**src/rtl/nal_byte_parser_pkg.sv**
```systemverilog
// rtl/nal_byte_parser_pkg.sv - shared constants, parser state encoding and zero-counter helper
// Contents: START_CODE_BYTE, EPB_BYTE, NAL_TYPE_W, parse_state_t, zcnt_inc()
package nal_byte_parser_pkg;

  localparam logic [7:0] START_CODE_BYTE = 8'h01;
  localparam logic [7:0] EPB_BYTE        = 8'h03;
  localparam int         NAL_TYPE_W      = 5;

  typedef enum logic [1:0] {
    HUNT,
    BODY,
    FLUSHZ
  } parse_state_t;

  // Held-zero counter saturates at 3: "three or more" is all the parser distinguishes.
  function automatic logic [1:0] zcnt_inc(input logic [1:0] z);
    return (z == 2'd3) ? z : z + 2'd1;
  endfunction

endpackage

```
**src/rtl/nal_byte_parser_if.sv**
```systemverilog
// rtl/nal_byte_parser_if.sv - NAL payload byte stream (valid/ready with first/last tags)
// Signals: nal_data[7:0], nal_valid, nal_ready, nal_first, nal_last
// Modports: master drives data/valid/first/last; slave drives ready.
interface nal_byte_parser_if;

  logic [7:0] nal_data;
  logic       nal_valid;
  logic       nal_ready;
  logic       nal_first;
  logic       nal_last;

  modport master (
    output nal_data, nal_valid, nal_first, nal_last,
    input  nal_ready
  );

  modport slave (
    input  nal_data, nal_valid, nal_first, nal_last,
    output nal_ready
  );

endinterface

```
**src/rtl/nal_byte_parser_out_reg.sv**
```systemverilog
// rtl/nal_byte_parser_out_reg.sv - 1-deep valid/ready output register with first/last sideband
// Ports: clk, reset (async high); load + load_data/first/last in; ready in;
//        valid/data/first/last out; free = register may be loaded this cycle.
module nal_byte_parser_out_reg (
  input  logic       clk,
  input  logic       reset,
  input  logic       load,
  input  logic [7:0] load_data,
  input  logic       load_first,
  input  logic       load_last,
  input  logic       ready,
  output logic       valid,
  output logic [7:0] data,
  output logic       first,
  output logic       last,
  output logic       free
);

  // The producer only loads when free, so contents never change while stalled.
  assign free = !valid || ready;

  always_ff @(posedge clk or posedge reset) begin
    if (reset) begin
      valid <= 1'b0;
      data  <= 8'h00;
      first <= 1'b0;
      last  <= 1'b0;
    end else if (load) begin
      valid <= 1'b1;
      data  <= load_data;
      first <= load_first;
      last  <= load_last;
    end else if (ready) begin
      valid <= 1'b0;
    end
  end

endmodule

```
**src/rtl/nal_byte_parser.sv**
```systemverilog
// rtl/nal_byte_parser.sv - H.264 Annex-B start-code parser with emulation-prevention stripping
// Ports: clk, reset (async high); fifo_valid/fifo_data in, fifo_read out (FWFT pop);
//        stream_over in (flush final NAL); nal (master stream); nal_type, nal_error (sticky),
//        nal_count (completed NALs, wraps).
module nal_byte_parser
  import nal_byte_parser_pkg::*;
#(
  parameter int CNT_W     = 16,
  parameter bit STRIP_EPB = 1'b1
) (
  input  logic                  clk,
  input  logic                  reset,
  input  logic                  fifo_valid,
  input  logic [7:0]            fifo_data,
  output logic                  fifo_read,
  input  logic                  stream_over,
  nal_byte_parser_if.master     nal,
  output logic [NAL_TYPE_W-1:0] nal_type,
  output logic                  nal_error,
  output logic [CNT_W-1:0]      nal_count
);

  parse_state_t state, state_n;
  logic [1:0]   zcnt, zcnt_n;
  logic [7:0]   hold_byte, hold_byte_n;
  logic         hold_valid, hold_valid_n;
  logic [7:0]   pend_byte;
  logic         pend_first, pend_valid, first_pend;
  logic         rd, push, close, err_set, start_nal;
  logic [7:0]   push_byte;
  logic         out_free;

  // PEND always trails by one byte so the NAL's final byte can be tagged last
  // once the closing start code (or end of stream) is seen.
  nal_byte_parser_out_reg u_out (
    .clk        (clk),
    .reset      (reset),
    .load       (pend_valid && (push || close)),
    .load_data  (pend_byte),
    .load_first (pend_first),
    .load_last  (close),
    .ready      (nal.nal_ready),
    .valid      (nal.nal_valid),
    .data       (nal.nal_data),
    .first      (nal.nal_first),
    .last       (nal.nal_last),
    .free       (out_free)
  );

  always_comb begin
    state_n      = state;
    zcnt_n       = zcnt;
    hold_byte_n  = hold_byte;
    hold_valid_n = hold_valid;
    rd           = 1'b0;
    push         = 1'b0;
    close        = 1'b0;
    err_set      = 1'b0;
    start_nal    = 1'b0;
    push_byte    = fifo_data;
    case (state)
      HUNT: begin
        if (fifo_valid) begin
          rd = 1'b1;
          if (fifo_data == 8'h00) begin
            zcnt_n = zcnt_inc(zcnt);
          end else begin
            zcnt_n = 2'd0;
            if (fifo_data == START_CODE_BYTE && zcnt[1]) begin
              state_n   = BODY;
              start_nal = 1'b1;
            end
          end
        end
      end
      BODY: begin
        if (fifo_valid) begin
          if (fifo_data == 8'h00) begin
            rd     = 1'b1;
            zcnt_n = zcnt_inc(zcnt);
          end else if (fifo_data == START_CODE_BYTE && zcnt[1]) begin
            // Held zeros belong to the start code; an empty PEND needs no OUT slot.
            if (!pend_valid || out_free) begin
              rd     = 1'b1;
              close  = 1'b1;
              zcnt_n = 2'd0;
            end
          end else if (zcnt == 2'd0 || zcnt == 2'd3) begin
            // With 3+ zeros the zeros are illegal: drop them and flag the error.
            if (out_free) begin
              rd      = 1'b1;
              push    = 1'b1;
              zcnt_n  = 2'd0;
              err_set = (zcnt == 2'd3);
            end
          end else begin
            // 1..2 real zeros precede this byte; FLUSHZ emits them (zcnt counts down),
            // then the held byte unless it is a stripped emulation-prevention byte.
            rd           = 1'b1;
            state_n      = FLUSHZ;
            hold_byte_n  = fifo_data;
            hold_valid_n = !(STRIP_EPB && fifo_data == EPB_BYTE && zcnt == 2'd2);
          end
        end else if (stream_over) begin
          if (!pend_valid || out_free) begin
            close   = 1'b1;
            zcnt_n  = 2'd0;
            state_n = HUNT;
          end
        end
      end
      FLUSHZ: begin
        if (out_free) begin
          push = 1'b1;
          if (zcnt != 2'd0) begin
            push_byte = 8'h00;
            zcnt_n    = zcnt - 2'd1;
            if (zcnt == 2'd1 && !hold_valid) state_n = BODY;
          end else begin
            push_byte    = hold_byte;
            hold_valid_n = 1'b0;
            state_n      = BODY;
          end
        end
      end
      default: state_n = HUNT;
    endcase
  end

  assign fifo_read = rd && !reset;

  always_ff @(posedge clk or posedge reset) begin
    if (reset) begin
      state      <= HUNT;
      zcnt       <= 2'd0;
      hold_byte  <= 8'h00;
      hold_valid <= 1'b0;
      pend_byte  <= 8'h00;
      pend_first <= 1'b0;
      pend_valid <= 1'b0;
      first_pend <= 1'b0;
      nal_type   <= '0;
      nal_error  <= 1'b0;
      nal_count  <= '0;
    end else begin
      state      <= state_n;
      zcnt       <= zcnt_n;
      hold_byte  <= hold_byte_n;
      hold_valid <= hold_valid_n;
      if (start_nal || close) first_pend <= 1'b1;
      else if (push)          first_pend <= 1'b0;
      if (push) begin
        pend_byte  <= push_byte;
        pend_first <= first_pend;
        pend_valid <= 1'b1;
        if (first_pend) nal_type <= push_byte[NAL_TYPE_W-1:0];
      end else if (close) begin
        pend_valid <= 1'b0;
      end
      if (err_set) nal_error <= 1'b1;
      if (nal.nal_valid && nal.nal_ready && nal.nal_last) nal_count <= nal_count + CNT_W'(1);
    end
  end

endmodule
```
**src/flat_wrapper.sv**
```systemverilog
// flat-port wrapper written by rule: the top's interface ports become plain ports
module nal_byte_parser_flat import nal_byte_parser_pkg::*;
#(
  parameter int CNT_W     = 16,
  parameter bit STRIP_EPB = 1'b1
)
  (clk, reset, fifo_valid, fifo_data, fifo_read, stream_over, nal_type, nal_error, nal_count, nal_nal_data, nal_nal_valid, nal_nal_first, nal_nal_last, nal_nal_ready);
  nal_byte_parser_if nal_i ();
  input  logic clk;
  input  logic reset;
  input  logic fifo_valid;
  input  logic [7:0] fifo_data;
  output logic fifo_read;
  input  logic stream_over;
  output logic [NAL_TYPE_W-1:0] nal_type;
  output logic nal_error;
  output logic [CNT_W-1:0] nal_count;
  output wire logic [$bits(nal_i.nal_data)-1:0] nal_nal_data;
  output wire logic [$bits(nal_i.nal_valid)-1:0] nal_nal_valid;
  output wire logic [$bits(nal_i.nal_first)-1:0] nal_nal_first;
  output wire logic [$bits(nal_i.nal_last)-1:0] nal_nal_last;
  input wire logic [$bits(nal_i.nal_ready)-1:0] nal_nal_ready;
  assign nal_nal_data = nal_i.nal_data;
  assign nal_nal_valid = nal_i.nal_valid;
  assign nal_nal_first = nal_i.nal_first;
  assign nal_nal_last = nal_i.nal_last;
  assign nal_i.nal_ready = nal_nal_ready;
  nal_byte_parser #(.CNT_W(CNT_W), .STRIP_EPB(STRIP_EPB)) u_core (.clk(clk), .reset(reset), .fifo_valid(fifo_valid), .fifo_data(fifo_data), .fifo_read(fifo_read), .stream_over(stream_over), .nal(nal_i), .nal_type(nal_type), .nal_error(nal_error), .nal_count(nal_count));
endmodule
```
**config.mk**
```make
export PLATFORM = ihp-sg13g2
export DESIGN_NAME = nal_byte_parser_flat
export DESIGN_NICKNAME = d
export VERILOG_FILES = /design/src/rtl/nal_byte_parser_pkg.sv /design/src/rtl/nal_byte_parser_if.sv /design/src/rtl/nal_byte_parser_out_reg.sv /design/src/rtl/nal_byte_parser.sv /design/src/flat_wrapper.sv
export SDC_FILE = /design/constraint.sdc
export NUM_CORES = 1
export LEC_CHECK = 0
export BUFFER_PORTS_ARGS = -buffer_cell sg13g2_buf_2
export CAP_MARGIN = 20
export CORE_ASPECT_RATIO = 1.5
export CORE_MARGIN = 20
export CORE_UTILIZATION = 50
export CTS_CLUSTER_DIAMETER = 30
export DETAILED_ROUTE_END_ITERATION = 10
export PLACE_DENSITY = 0.75
export SETUP_SLACK_MARGIN = 0.15
export SYNTH_ARGS = -nofsm -noshare
export SYNTH_HDL_FRONTEND = slang
export SYNTH_HIERARCHICAL = 1
export SYNTH_SLANG_ARGS = --single-unit
export TNS_END_PERCENT = 10
```
**constraint.sdc**
```tcl
create_clock -name clk -period 2.45 [get_ports clk]
set_clock_uncertainty 0.15 [all_clocks]
set_input_delay 0.245 -clock clk [delete_from_list [all_inputs] [get_ports clk]]
set_output_delay 0.245 -clock clk [all_outputs]
set_load 0.02 [all_outputs]
```
==> metrics.md, run 1 <==
| Metric | Value |
|---|---|
| Status | finished, violations left |
| Failing checks | fanout limit |
| Tot Pwr | 2640 uW |
| Die Ht | 163 um |
| Tap cells | 0 |
| Syn nets | 273 |
| Nets@finish | 355 |
| Antenna Cells | 0 |
| DR WL Metal4 | 258 um |
| Grt ovf | 0 |
| Worst-path clk slew | 0.03 ns |
| #FFs+latches synth | 57 |
| Setup violators final | 0 |
| Port Buffers | 46 |
| WL final | 9.06 mm |
| H-tree Lvls | 4 |
| Hold WC Path Type | primary input to asynchronous set/reset pin |
| Fin. Hold Viols | 0 |
| Max-fanout violation count | 1 |
| Initial Util | 52.7% |
| Cell Pwr Density | 440 nW/um^2 |
| Unrepaired setup endpoints after global routing | no |
| GPL Wtd Cong | 0.487 |
| Cell count after synthesis | 260 |
| Final worst-path cycle share | 82.4% |
| Crit path required time | 2.06 ns |
| Buf/Inv on CP | 3 |
| Worst R2R Start | u_core/state[1]$_DFFE_PP0P_ |
| Final-layout fill cell count | 460 |
| Worst-skew pair later-pin latency | 0.33 ns |
| CTS Buffer Depth | 2 |
| Most frequent cells in the layout | dfrbpq_1, buf_2, nand2_1, mux2_1, inv_1 |
| Fin crit period | 2.02 ns |
| Maxcap violations | 0 |
| Initial antenna violation count | 0 |
| Drt via density | 6.16 |
| First-pass GRT wire length | 14.2 mm |
| Crit. End Element | output pin |
| Core area | 9510 sq um |
| P&R area growth vs syn | 19.9% |
| Worst path cell trace | dlygate4sd3_1, buf_2, nor4_2, nand2_1, nand2_1, nand3_1, a21oi_1, buf_2 |
| Fmax | 0.495 GHz |
| Most common cell after layout, fill and taps aside | dfrbpq_1 |
| Static Leak | 0.260 uW |
| Drt initial violations | 89 |
| Slowest-stage cell, CP | dlygate4sd3_1 |
| Max incr delay on CP | 0.37 ns |
| Worst Path Max Fanout | 6 |
| Share of cells above drive strength 1 | 19.6% |
| Root Buffer Master | buf_4 |
| DR pass1 iterations | 4 |
| Critical Path Start | fifo_data[2] |
| Antenna-violating nets left | 0 |
| CTS tree | done |
| Top cell family by delay on the critical path | simple AND/OR/NAND/NOR gates |
| Critical path type | primary input to output pin |
| Setup repair bufs after CTS | 0 |
| I/O pin cnt | 47 |
| Netlist Area Pre-Place | 5010 sq um |
| Register area | 2790 sq um |
| GRT Overall Usage | 6.71% |
| Num CTS Buffers | 17 |
| Metal3 wire len | 3.64 mm |
| Metal2 WL | 5.16 mm |
| Die area | 19800 sq um |
| Hold Buf Count CTS | 8 |
| Post_cts resized | 0 |
| Synth Area per Inst | 19.3 sq um |
| Max-slew violations | 0 |
| Setup TNS | 0 ns |
| VDD IR max | 0.00302 V |
| # DRC | 0 |
| CP arrival | 1.62 ns |
| Top Metal Used | Metal4 |
| Slew at the pin with the worst max-slew slack | 0.318 ns |
| Chip Width | 122 um |
| Clock Sinks | 57 |
| FP Rows | 31 |
| Post-synth top flop | dfrbpq_1 |
| DP HPWL | 6.90 mm |
| Overall via count from detail_route | 2137 |
| Avg WL per Cell | 26.1 um |
| Synth Warn # | 5 |
| Via count of the first global-routing pass | 2167 |
| Largest net degree at the start of global routing | 17 |
| Synth cell types | 32 |
| Rel. slew slack | 87.3% |
| Seq/Total Area, Yosys | 55.7% |
| Area of the multi-input gates | 2010 sq um |
| CP startpoint kind | primary input |
-- report_power, final --
group / switching [uW] / internal (uW)
Sequential: 74.6 / 1530
Clock: 270 / 499
Combinational: 131 / 140
-- cells in the mapped netlist (2+ instances only) --
cell       n  share of area (%)
nand2_1   32                4.6
a221oi_1   2               0.58
nand3_1   11                2.0
a21o_1     5                1.3
and4_1     2               0.58
buf_2      4               0.72
nor4_1     2               0.43
nor2b_1    3               0.54
buf_1      5               0.72
nand3b_1   3               0.76
nand4_1    5                1.1
nor3_1     4               0.72
and2_1     3               0.54
a21oi_1   10                1.8
dfrbpq_1  57                 56
mux2_1    29                 10
and3_1     2               0.51
nand2b_1   6                1.1
xor2_1     6                1.7
a22oi_1    3               0.65
inv_1     14                1.5
xnor2_1   12                3.5
o21ai_1   18                3.3
nor2_1    14                2.0
-- layout make-up --
| type | instances | area share [%] |
|---|---|---|
| Clock inverter | 7 | 0.634 |
| Inverter | 14 | 1.27 |
| Timing Repair Buffer | 74 | 11.7 |
| Multi-Input combinational cell | 178 | 33.5 |
| Clock buffer | 17 | 6.52 |
| Sequential cell | 57 | 46.4 |
-- sequential cells by signal, indices dropped and copies added, names as in the netlist --
| register | flops |
|---|---|
| u_core/first_pend | 1 |
| u_core/nal_error | 1 |
| u_core/u_out/data | 8 |
| u_core/pend_first | 1 |
| u_core/zcnt | 2 |
| u_core/u_out/last | 1 |
| u_core/u_out/valid | 1 |
| u_core/nal_count | 16 |
| u_core/hold_byte | 8 |
| u_core/hold_valid | 1 |
| u_core/nal_type | 5 |
| u_core/pend_valid | 1 |
| u_core/state | 2 |
| u_core/pend_byte | 8 |
| u_core/u_out/first | 1 |
-- kinds of logic after synthesis --
logic type             synth area share (%)
AND/OR/NAND/NOR                        16.5
multiplexers                           10.9
buffers and inverters                  4.16
XOR/XNOR                               5.21
AO/OA/AOI/OAI                          7.56
flip-flops                             55.7
-- final timing paths --
check	endpoint	slack, ns	cells after the start
setup / recovery	fifo_read	0.43	8
hold / removal	u_core/u_out/data[4]$_DFFE_PP0P_	0.05	2
setup reg to reg	u_core/u_out/data[6]$_DFFE_PP0P_	0.72	7
hold reg to reg	u_core/nal_count[15]$_DFFE_PP0P_	0.13	1
max in group asynchronous	u_core/nal_count[7]$_DFFE_PP0P_	1.49	4
min in group clk	u_core/first_pend$_DFFE_PP0P_	0.10	5
-- metrics by stage --
stage	worst slack, ns	util [%]	cells	hold WS [ns]	cell area (sq um)
floorplan	0.740	-	260	0.113	5010
global placement	0.561	57.2	314	0.121	5440
detailed placement	0.512	57.2	314	0.125	5440
CTS	0.448	63.1	346	0.0189	6000
global route	0.264	63.3	347	0.0371	6010
finish	0.432	63.3	347	0.0520	6010
-- metal layers --
| metal | vias up | GRT usage, % |
|---|---|---|
| Metal5 | - | 0 |
| Metal2 | 964 | 18.3 |
| Metal3 | 68 | 9.47 |
| Metal4 | 0 | 0 |
| Metal1 | 1105 | - |
No activity file was read; power rests on OpenSTA's default activity.
==> run 2, diff against run 1 <==
==> constraint.sdc (replaced) <==
create_clock -name clk -period 2 [get_ports clk]
set_clock_uncertainty 0.15 [all_clocks]
set_input_delay 0.2 -clock clk [delete_from_list [all_inputs] [get_ports clk]]
set_output_delay 0.2 -clock clk [all_outputs]
set_load 0.02 [all_outputs]
==> run 2 against run 1 <==
  * The flow still finishes with violations (fanout limit)
  * Global-route usage shrank 0.22 points
  * Highest routed layer unchanged
  * Flip-flop and latch count unchanged
  * Final cell count grew 2.3%
  * Register-to-register slack worse by 0.33 ns
==> metrics.md, run 2 (synthesis results as in run 1) <==
| Metric | Value |
|---|---|
| Status | finished, violations left |
| Failing checks | fanout limit |
| Setup TNS | 0 ns |
| FP Rows | 31 |
| Antenna Cells | 0 |
| Fmax | 0.559 GHz |
| Comb pwr share | 10.3% |
| DR WL Metal4 | 257 um |
| Clk network pwr share | 29.0% |
| Static Leak | 0.252 uW |
| Switch share | 17.8% |
| Setup crit end | fifo_read |
| Metal2 WL | 4.93 mm |
| Largest register FFs | 16 |
| DR pass1 iterations | 4 |
| Initial antenna violation count | 0 |
| Via count of the first global-routing pass | 2069 |
| Nets@finish | 363 |
| Drt initial violations | 84 |
| Metal3 wire len | 3.61 mm |
| Crit path required time | 1.65 ns |
| Largest net degree at the start of global routing | 17 |
| Rel. slew slack | 86.1% |
| Setup Slack @ Placement | 0.213 ns |
| Hold WC Path Type | primary input to register |
| Max-fanout violation count | 1 |
| Grt ovf | 0 |
| Die area | 19800 sq um |
| First-pass GRT wire length | 13.7 mm |
| Maxcap violations | 0 |
| Unrepaired setup endpoints after global routing | yes |
| Port Buffers | 46 |
| Setup ws final | 0.210 ns |
| Initial Util | 52.7% |
| Most frequent cells in the layout | dfrbpq_1, buf_2, nand2_1, mux2_1, buf_1 |
| P&R area growth vs syn | 21.8% |
| Antenna-violating nets left | 0 |
| Crit. End Element | output pin |
| Die Ht | 163 um |
| Clock Sinks | 57 |
| CP arrival | 1.44 ns |
| Final core utilization | 64.2% |
| Fin. Hold Viols | 0 |
| WL final | 8.80 mm |
| Max-slew violations | 0 |
| # DRC | 0 |
| Worst Path Max Fanout | 5 |
| Int Pwr | 2660 uW |
| CTS Buffer Depth | 2 |
| H-tree Lvls | 4 |
| Worst-path clk slew | 0.03 ns |
| Tap cells | 0 |
| Num CTS Buffers | 17 |
| R2R Path End | u_core/hold_byte[6]$_DFFE_PP0P_ |
| Avg WL per Cell | 24.8 um |
| NetSw | 577 uW |
| Cell Pwr Density | 530 nW/um^2 |
| Fin crit period | 1.79 ns |
| Slew at the pin with the worst max-slew slack | 0.349 ns |
| Chip Width | 122 um |
| Share of cells above drive strength 1 | 20.6% |
| Drt via density | 5.99 |
| Critical Path Start | fifo_data[1] |
| Core area | 9510 sq um |
| Worst R2R Start | u_core/state[0]$_DFFE_PP0P_ |
| Flop-to-flop setup slack | 0.39 ns |
| Setup violators final | 0 |
| Top reg by flops | u_core/nal_count |
| VDD IR max | 0.00504 V |
| Root Buffer Master | buf_4 |
| CTS tree | done |
| Most common cell after layout, fill and taps aside | dfrbpq_1 |
| Critical path type | primary input to output pin |
| I/O pin cnt | 47 |
| Final worst-path cycle share | 89.5% |
| Worst r2r path cells | 6 |
| Share of total power in sequential cells | 60.7% |
| CP startpoint kind | primary input |
| DP HPWL | 6.79 mm |
| GPL Wtd Cong | 0.486 |
| Worst-skew pair later-pin latency | 0.33 ns |
| Overall via count from detail_route | 2128 |
| GRT Overall Usage | 6.48% |
==> run 2: changes by cell type in the layout (fill, tap and decap cells not counted), sizes merged <==
cell | previous run | this run
dlygate4sd3 | 9 | 10
buf | 82 | 89
==> run 2: layout make-up <==
cell class / instances / area [sq um]
clock buffer: 17 / 392
clock inverter: 7 / 38.1
fill: 475 / 3400
inverter: 14 / 76.2
multi-input combinational: 178 / 2030
sequential: 57 / 2790
timing repair buffer: 82 / 778
==> run 2: critical path: stages <==
cell           delay (ns)
dlygate4sd3_1        0.36
buf_2                0.10
nor3_1               0.15
buf_1                0.16
nand2_2              0.11
nand2_1              0.06
nand3_1              0.10
a21oi_2              0.08
buf_2                0.11
==> run 2: metal layers <==
layer	GRT usage, %	vias up	part of all wire [%]
Metal5	0	-	0
Metal4	0	0	2.9
Metal3	9.38	51	41
Metal2	17.4	950	56
Metal1	-	1127	-
==> run 2: power groups by stage <==
stage | registers [uW] | logic, uW | clock network, uW
floorplan | 2010 | 145 | 0
global placement | 1980 | 316 | 0
detailed placement | 1990 | 324 | 0
CTS | 1970 | 339 | 954
global route | 1990 | 367 | 1000
finish | 1970 | 333 | 938
==> run 2: worst min path at each step <==
| stage | from | end | slack (ns) | cells past startpoint |
|---|---|---|---|---|
| 2_1_floorplan | u_core/pend_byte[5]$_DFFE_PP0P_ | u_core/pend_byte[5]$_DFFE_PP0P_ | 0.11 | 2 |
| 3_3_place_gp | u_core/nal_count[15]$_DFFE_PP0P_ | u_core/nal_count[15]$_DFFE_PP0P_ | 0.12 | 1 |
| 4_1_cts | fifo_valid | u_core/hold_valid$_DFFE_PP0P_ | 0.05 | 4 |
| 3_5_place_dp | u_core/nal_error$_DFFE_PP0P_ | u_core/nal_error$_DFFE_PP0P_ | 0.13 | 1 |
| 6_report | fifo_valid | u_core/hold_valid$_DFFE_PP0P_ | 0.06 | 4 |
| 5_1_grt | fifo_valid | u_core/hold_valid$_DFFE_PP0P_ | 0.06 | 4 |
==> run 2: stage by stage <==
stage | hold slack [ns] | power (uW) | area (sq um) | std cells
3_5_place_dp | 0.127 | 2310 | 5490 | 320
3_3_place_gp | 0.120 | 2300 | 5490 | 320
2_1_floorplan | 0.113 | 2150 | 5010 | 260
4_1_cts | 0.0538 | 3260 | 6080 | 354
6_report | 0.0633 | 3240 | 6100 | 355
5_1_grt | 0.0624 | 3360 | 6100 | 355
==> run 2: timing repair <==
action / in CTS / in global routing
gates resized for setup: 0 / 4
setup endpoints to repair: 0 / 8
hold endpoints to repair: 16 / 0
hold buffers: 10 / 0
setup buffers: 0 / 1
==> run 3, diff against run 2 <==
--- a/config.mk
+++ b/config.mk
@@ -10,6 +10,7 @@
 export CORE_ASPECT_RATIO = 1.5
 export CORE_MARGIN = 20
 export CORE_UTILIZATION = 50
+export CTS_BUF_LIST = sg13g2_buf_16
 export CTS_CLUSTER_DIAMETER = 30
 export DETAILED_ROUTE_END_ITERATION = 10
 export PLACE_DENSITY = 0.75
==> run 3 against run 2 <==
  * The run still ends with fanout limit unresolved
  * Core utilization grew 2.0 points
  * Via count shrank 2.5%
  * Highest routed layer unchanged
  * Power grew 22%
  * Largest power group unchanged
  * Critical endpoint is now u_core/u_out/first$_DFFE_PP0P_
  * Fmax grew 9.8%
  * Global-route usage is essentially flat
==> metrics.md, run 3 (synthesis results as in run 1) <==
| Metric | Value |
|---|---|
| Via count of the first global-routing pass | 2067 |
| Die Ht | 163 um |
| Setup repair bufs after CTS | 0 |
| Fin crit period | 1.63 ns |
| # DRC | 0 |
| DR pass1 iterations | 4 |
| Crit. End Element | register |
| Maxcap violations | 0 |
| I/O pin cnt | 47 |
| Die area | 19800 sq um |
| P&R area growth vs syn | 25.6% |
| Worst-skew pair later-pin latency | 0.21 ns |
| Most common cell after layout, fill and taps aside | dfrbpq_1 |
| Initial Util | 52.7% |
| GPL Wtd Cong | 0.486 |
| Hold WC Path Type | primary input to register |
| Largest register FFs | 16 |
| Largest net degree at the start of global routing | 17 |
| Drt via density | 6.03 |
| WL final | 8.73 mm |
| Setup TNS | 0 ns |
| Chip Width | 122 um |
| CTS tree | done |
| Initial antenna violation count | 0 |
| Top reg by flops | u_core/nal_count |
| Worst Path Max Fanout | 7 |
| Core area | 9510 sq um |
| Port Buffers | 46 |
| Antenna Cells | 0 |
| Setup violators final | 0 |
| Final worst-path cycle share | 81.5% |
| Slew at the pin with the worst max-slew slack | 0.328 ns |
| VDD IR max | 0.00512 V |
| CP startpoint kind | register |
| Crit path required time | 1.94 ns |
| Fin. Hold Viols | 0 |
| GRT Overall Usage | 6.44% |
| Rel. slew slack | 86.9% |
| Static Leak | 0.252 uW |
| Non-Filler Instances | 344 |
| Cell Count Post-Placement | 320 |
| Final instance area | 6300 sq um |
| Grt ovf | 0 |
| Cell Pwr Density | 627 nW/um^2 |
| DP HPWL | 6.79 mm |
| CP arrival | 1.57 ns |
| Overall via count from detail_route | 2075 |
| First-pass GRT wire length | 13.7 mm |
| Fmax | 0.613 GHz |
| Most frequent cells in the layout | dfrbpq_1, buf_2, nand2_1, mux2_1, buf_1 |
| Final-layout fill cell count | 442 |
| Worst-path clk slew | 0.02 ns |
| Clock Sinks | 57 |
| Failing checks | fanout limit |
| Hold Buf Count CTS | 0 |
| Antenna-violating nets left | 0 |
| Max-slew violations | 0 |
| CTS Buffer Depth | 2 |
| H-tree Lvls | 4 |
| Status | finished, violations left |
| Tot Pwr | 3950 uW |
| Avg WL per Cell | 25.4 um |
| Post_cts resized | 0 |
| Max-fanout violation count | 1 |
| Tap cells | 0 |
| Drt initial violations | 88 |
| Root Buffer Master | buf_16 |
| Nets@finish | 352 |
| Num CTS Buffers | 17 |
| Unrepaired setup endpoints after global routing | no |
| Critical path type | register to register |
| Post-DP Area | 5490 sq um |
| Share of cells above drive strength 1 | 20.1% |
| FP Rows | 31 |
[run 3: changes by cell type in the layout (fill, tap and decap cells not counted), moves of 2 or more]
cell           before  now
buf_8              16    0
dlygate4sd3_1      10    0
a21oi_1             8   10
buf_16              0   17
a21oi_2             2    0
[run 3: stage by stage]
step,utilization [%],setup WS (ns),hold WS [ns]
2_1_floorplan,-,0.373,0.113
3_3_place_gp,57.7,0.256,0.120
3_5_place_dp,57.7,0.213,0.127
4_1_cts,66.2,0.394,0.0392
5_1_grt,66.2,0.259,0.0425
6_report,66.2,0.369,0.0506
[run 3: area by class of cell]
class / instances / area, sq um / share of cell area [%]
repair buffers: 71 / 606 / 9.63
clock buffers: 17 / 771 / 12.2
flip-flops and latches: 57 / 2790 / 44.4
multi-input cells: 178 / 2010 / 32.0
inverters: 14 / 76.2 / 1.21
clock inverters: 7 / 38.1 / 0.605
[run 3: metal layers]
metal	global-route usage [%]	wire [um]	up-vias
Metal1	-	-	1105
Metal2	17.4	4780	917
Metal3	9.25	3620	53
Metal4	0	321	0
Metal5	0	0	-
[run 3: report_power, final]
part | internal, uW | switching, uW
logic | 163 | 157
clock network | 1230 | 424
registers | 1880 | 92.0
total | 3270 | 672
[run 3: critical path, cell delays in order (launching register included)]
cell and delay, ns:
dfrbpq_1 0.22, buf_1 0.15, inv_1 0.14, nor2_1 0.11, a22oi_1 0.13, a21oi_1 0.24
buf_4 0.20, mux2_2 0.18
[run 3: worst paths after layout]
| path | cells past startpoint | start | slack, ns | to |
|---|---|---|---|---|
| setup / recovery | 7 | u_core/state[1]$_DFFE_PP0P_ | 0.37 | u_core/u_out/first$_DFFE_PP0P_ |
| hold / removal | 3 | nal_nal_ready | 0.05 | u_core/nal_count[0]$_DFFE_PP0P_ |
| setup reg to reg | 7 | u_core/state[1]$_DFFE_PP0P_ | 0.37 | u_core/u_out/first$_DFFE_PP0P_ |
| hold reg to reg | 1 | u_core/nal_error$_DFFE_PP0P_ | 0.13 | u_core/nal_error$_DFFE_PP0P_ |
| max in group asynchronous | 4 | reset | 1.01 | u_core/nal_count[3]$_DFFE_PP0P_ |
| min in group asynchronous | 2 | reset | 0.13 | u_core/u_out/data[3]$_DFFE_PP0P_ |
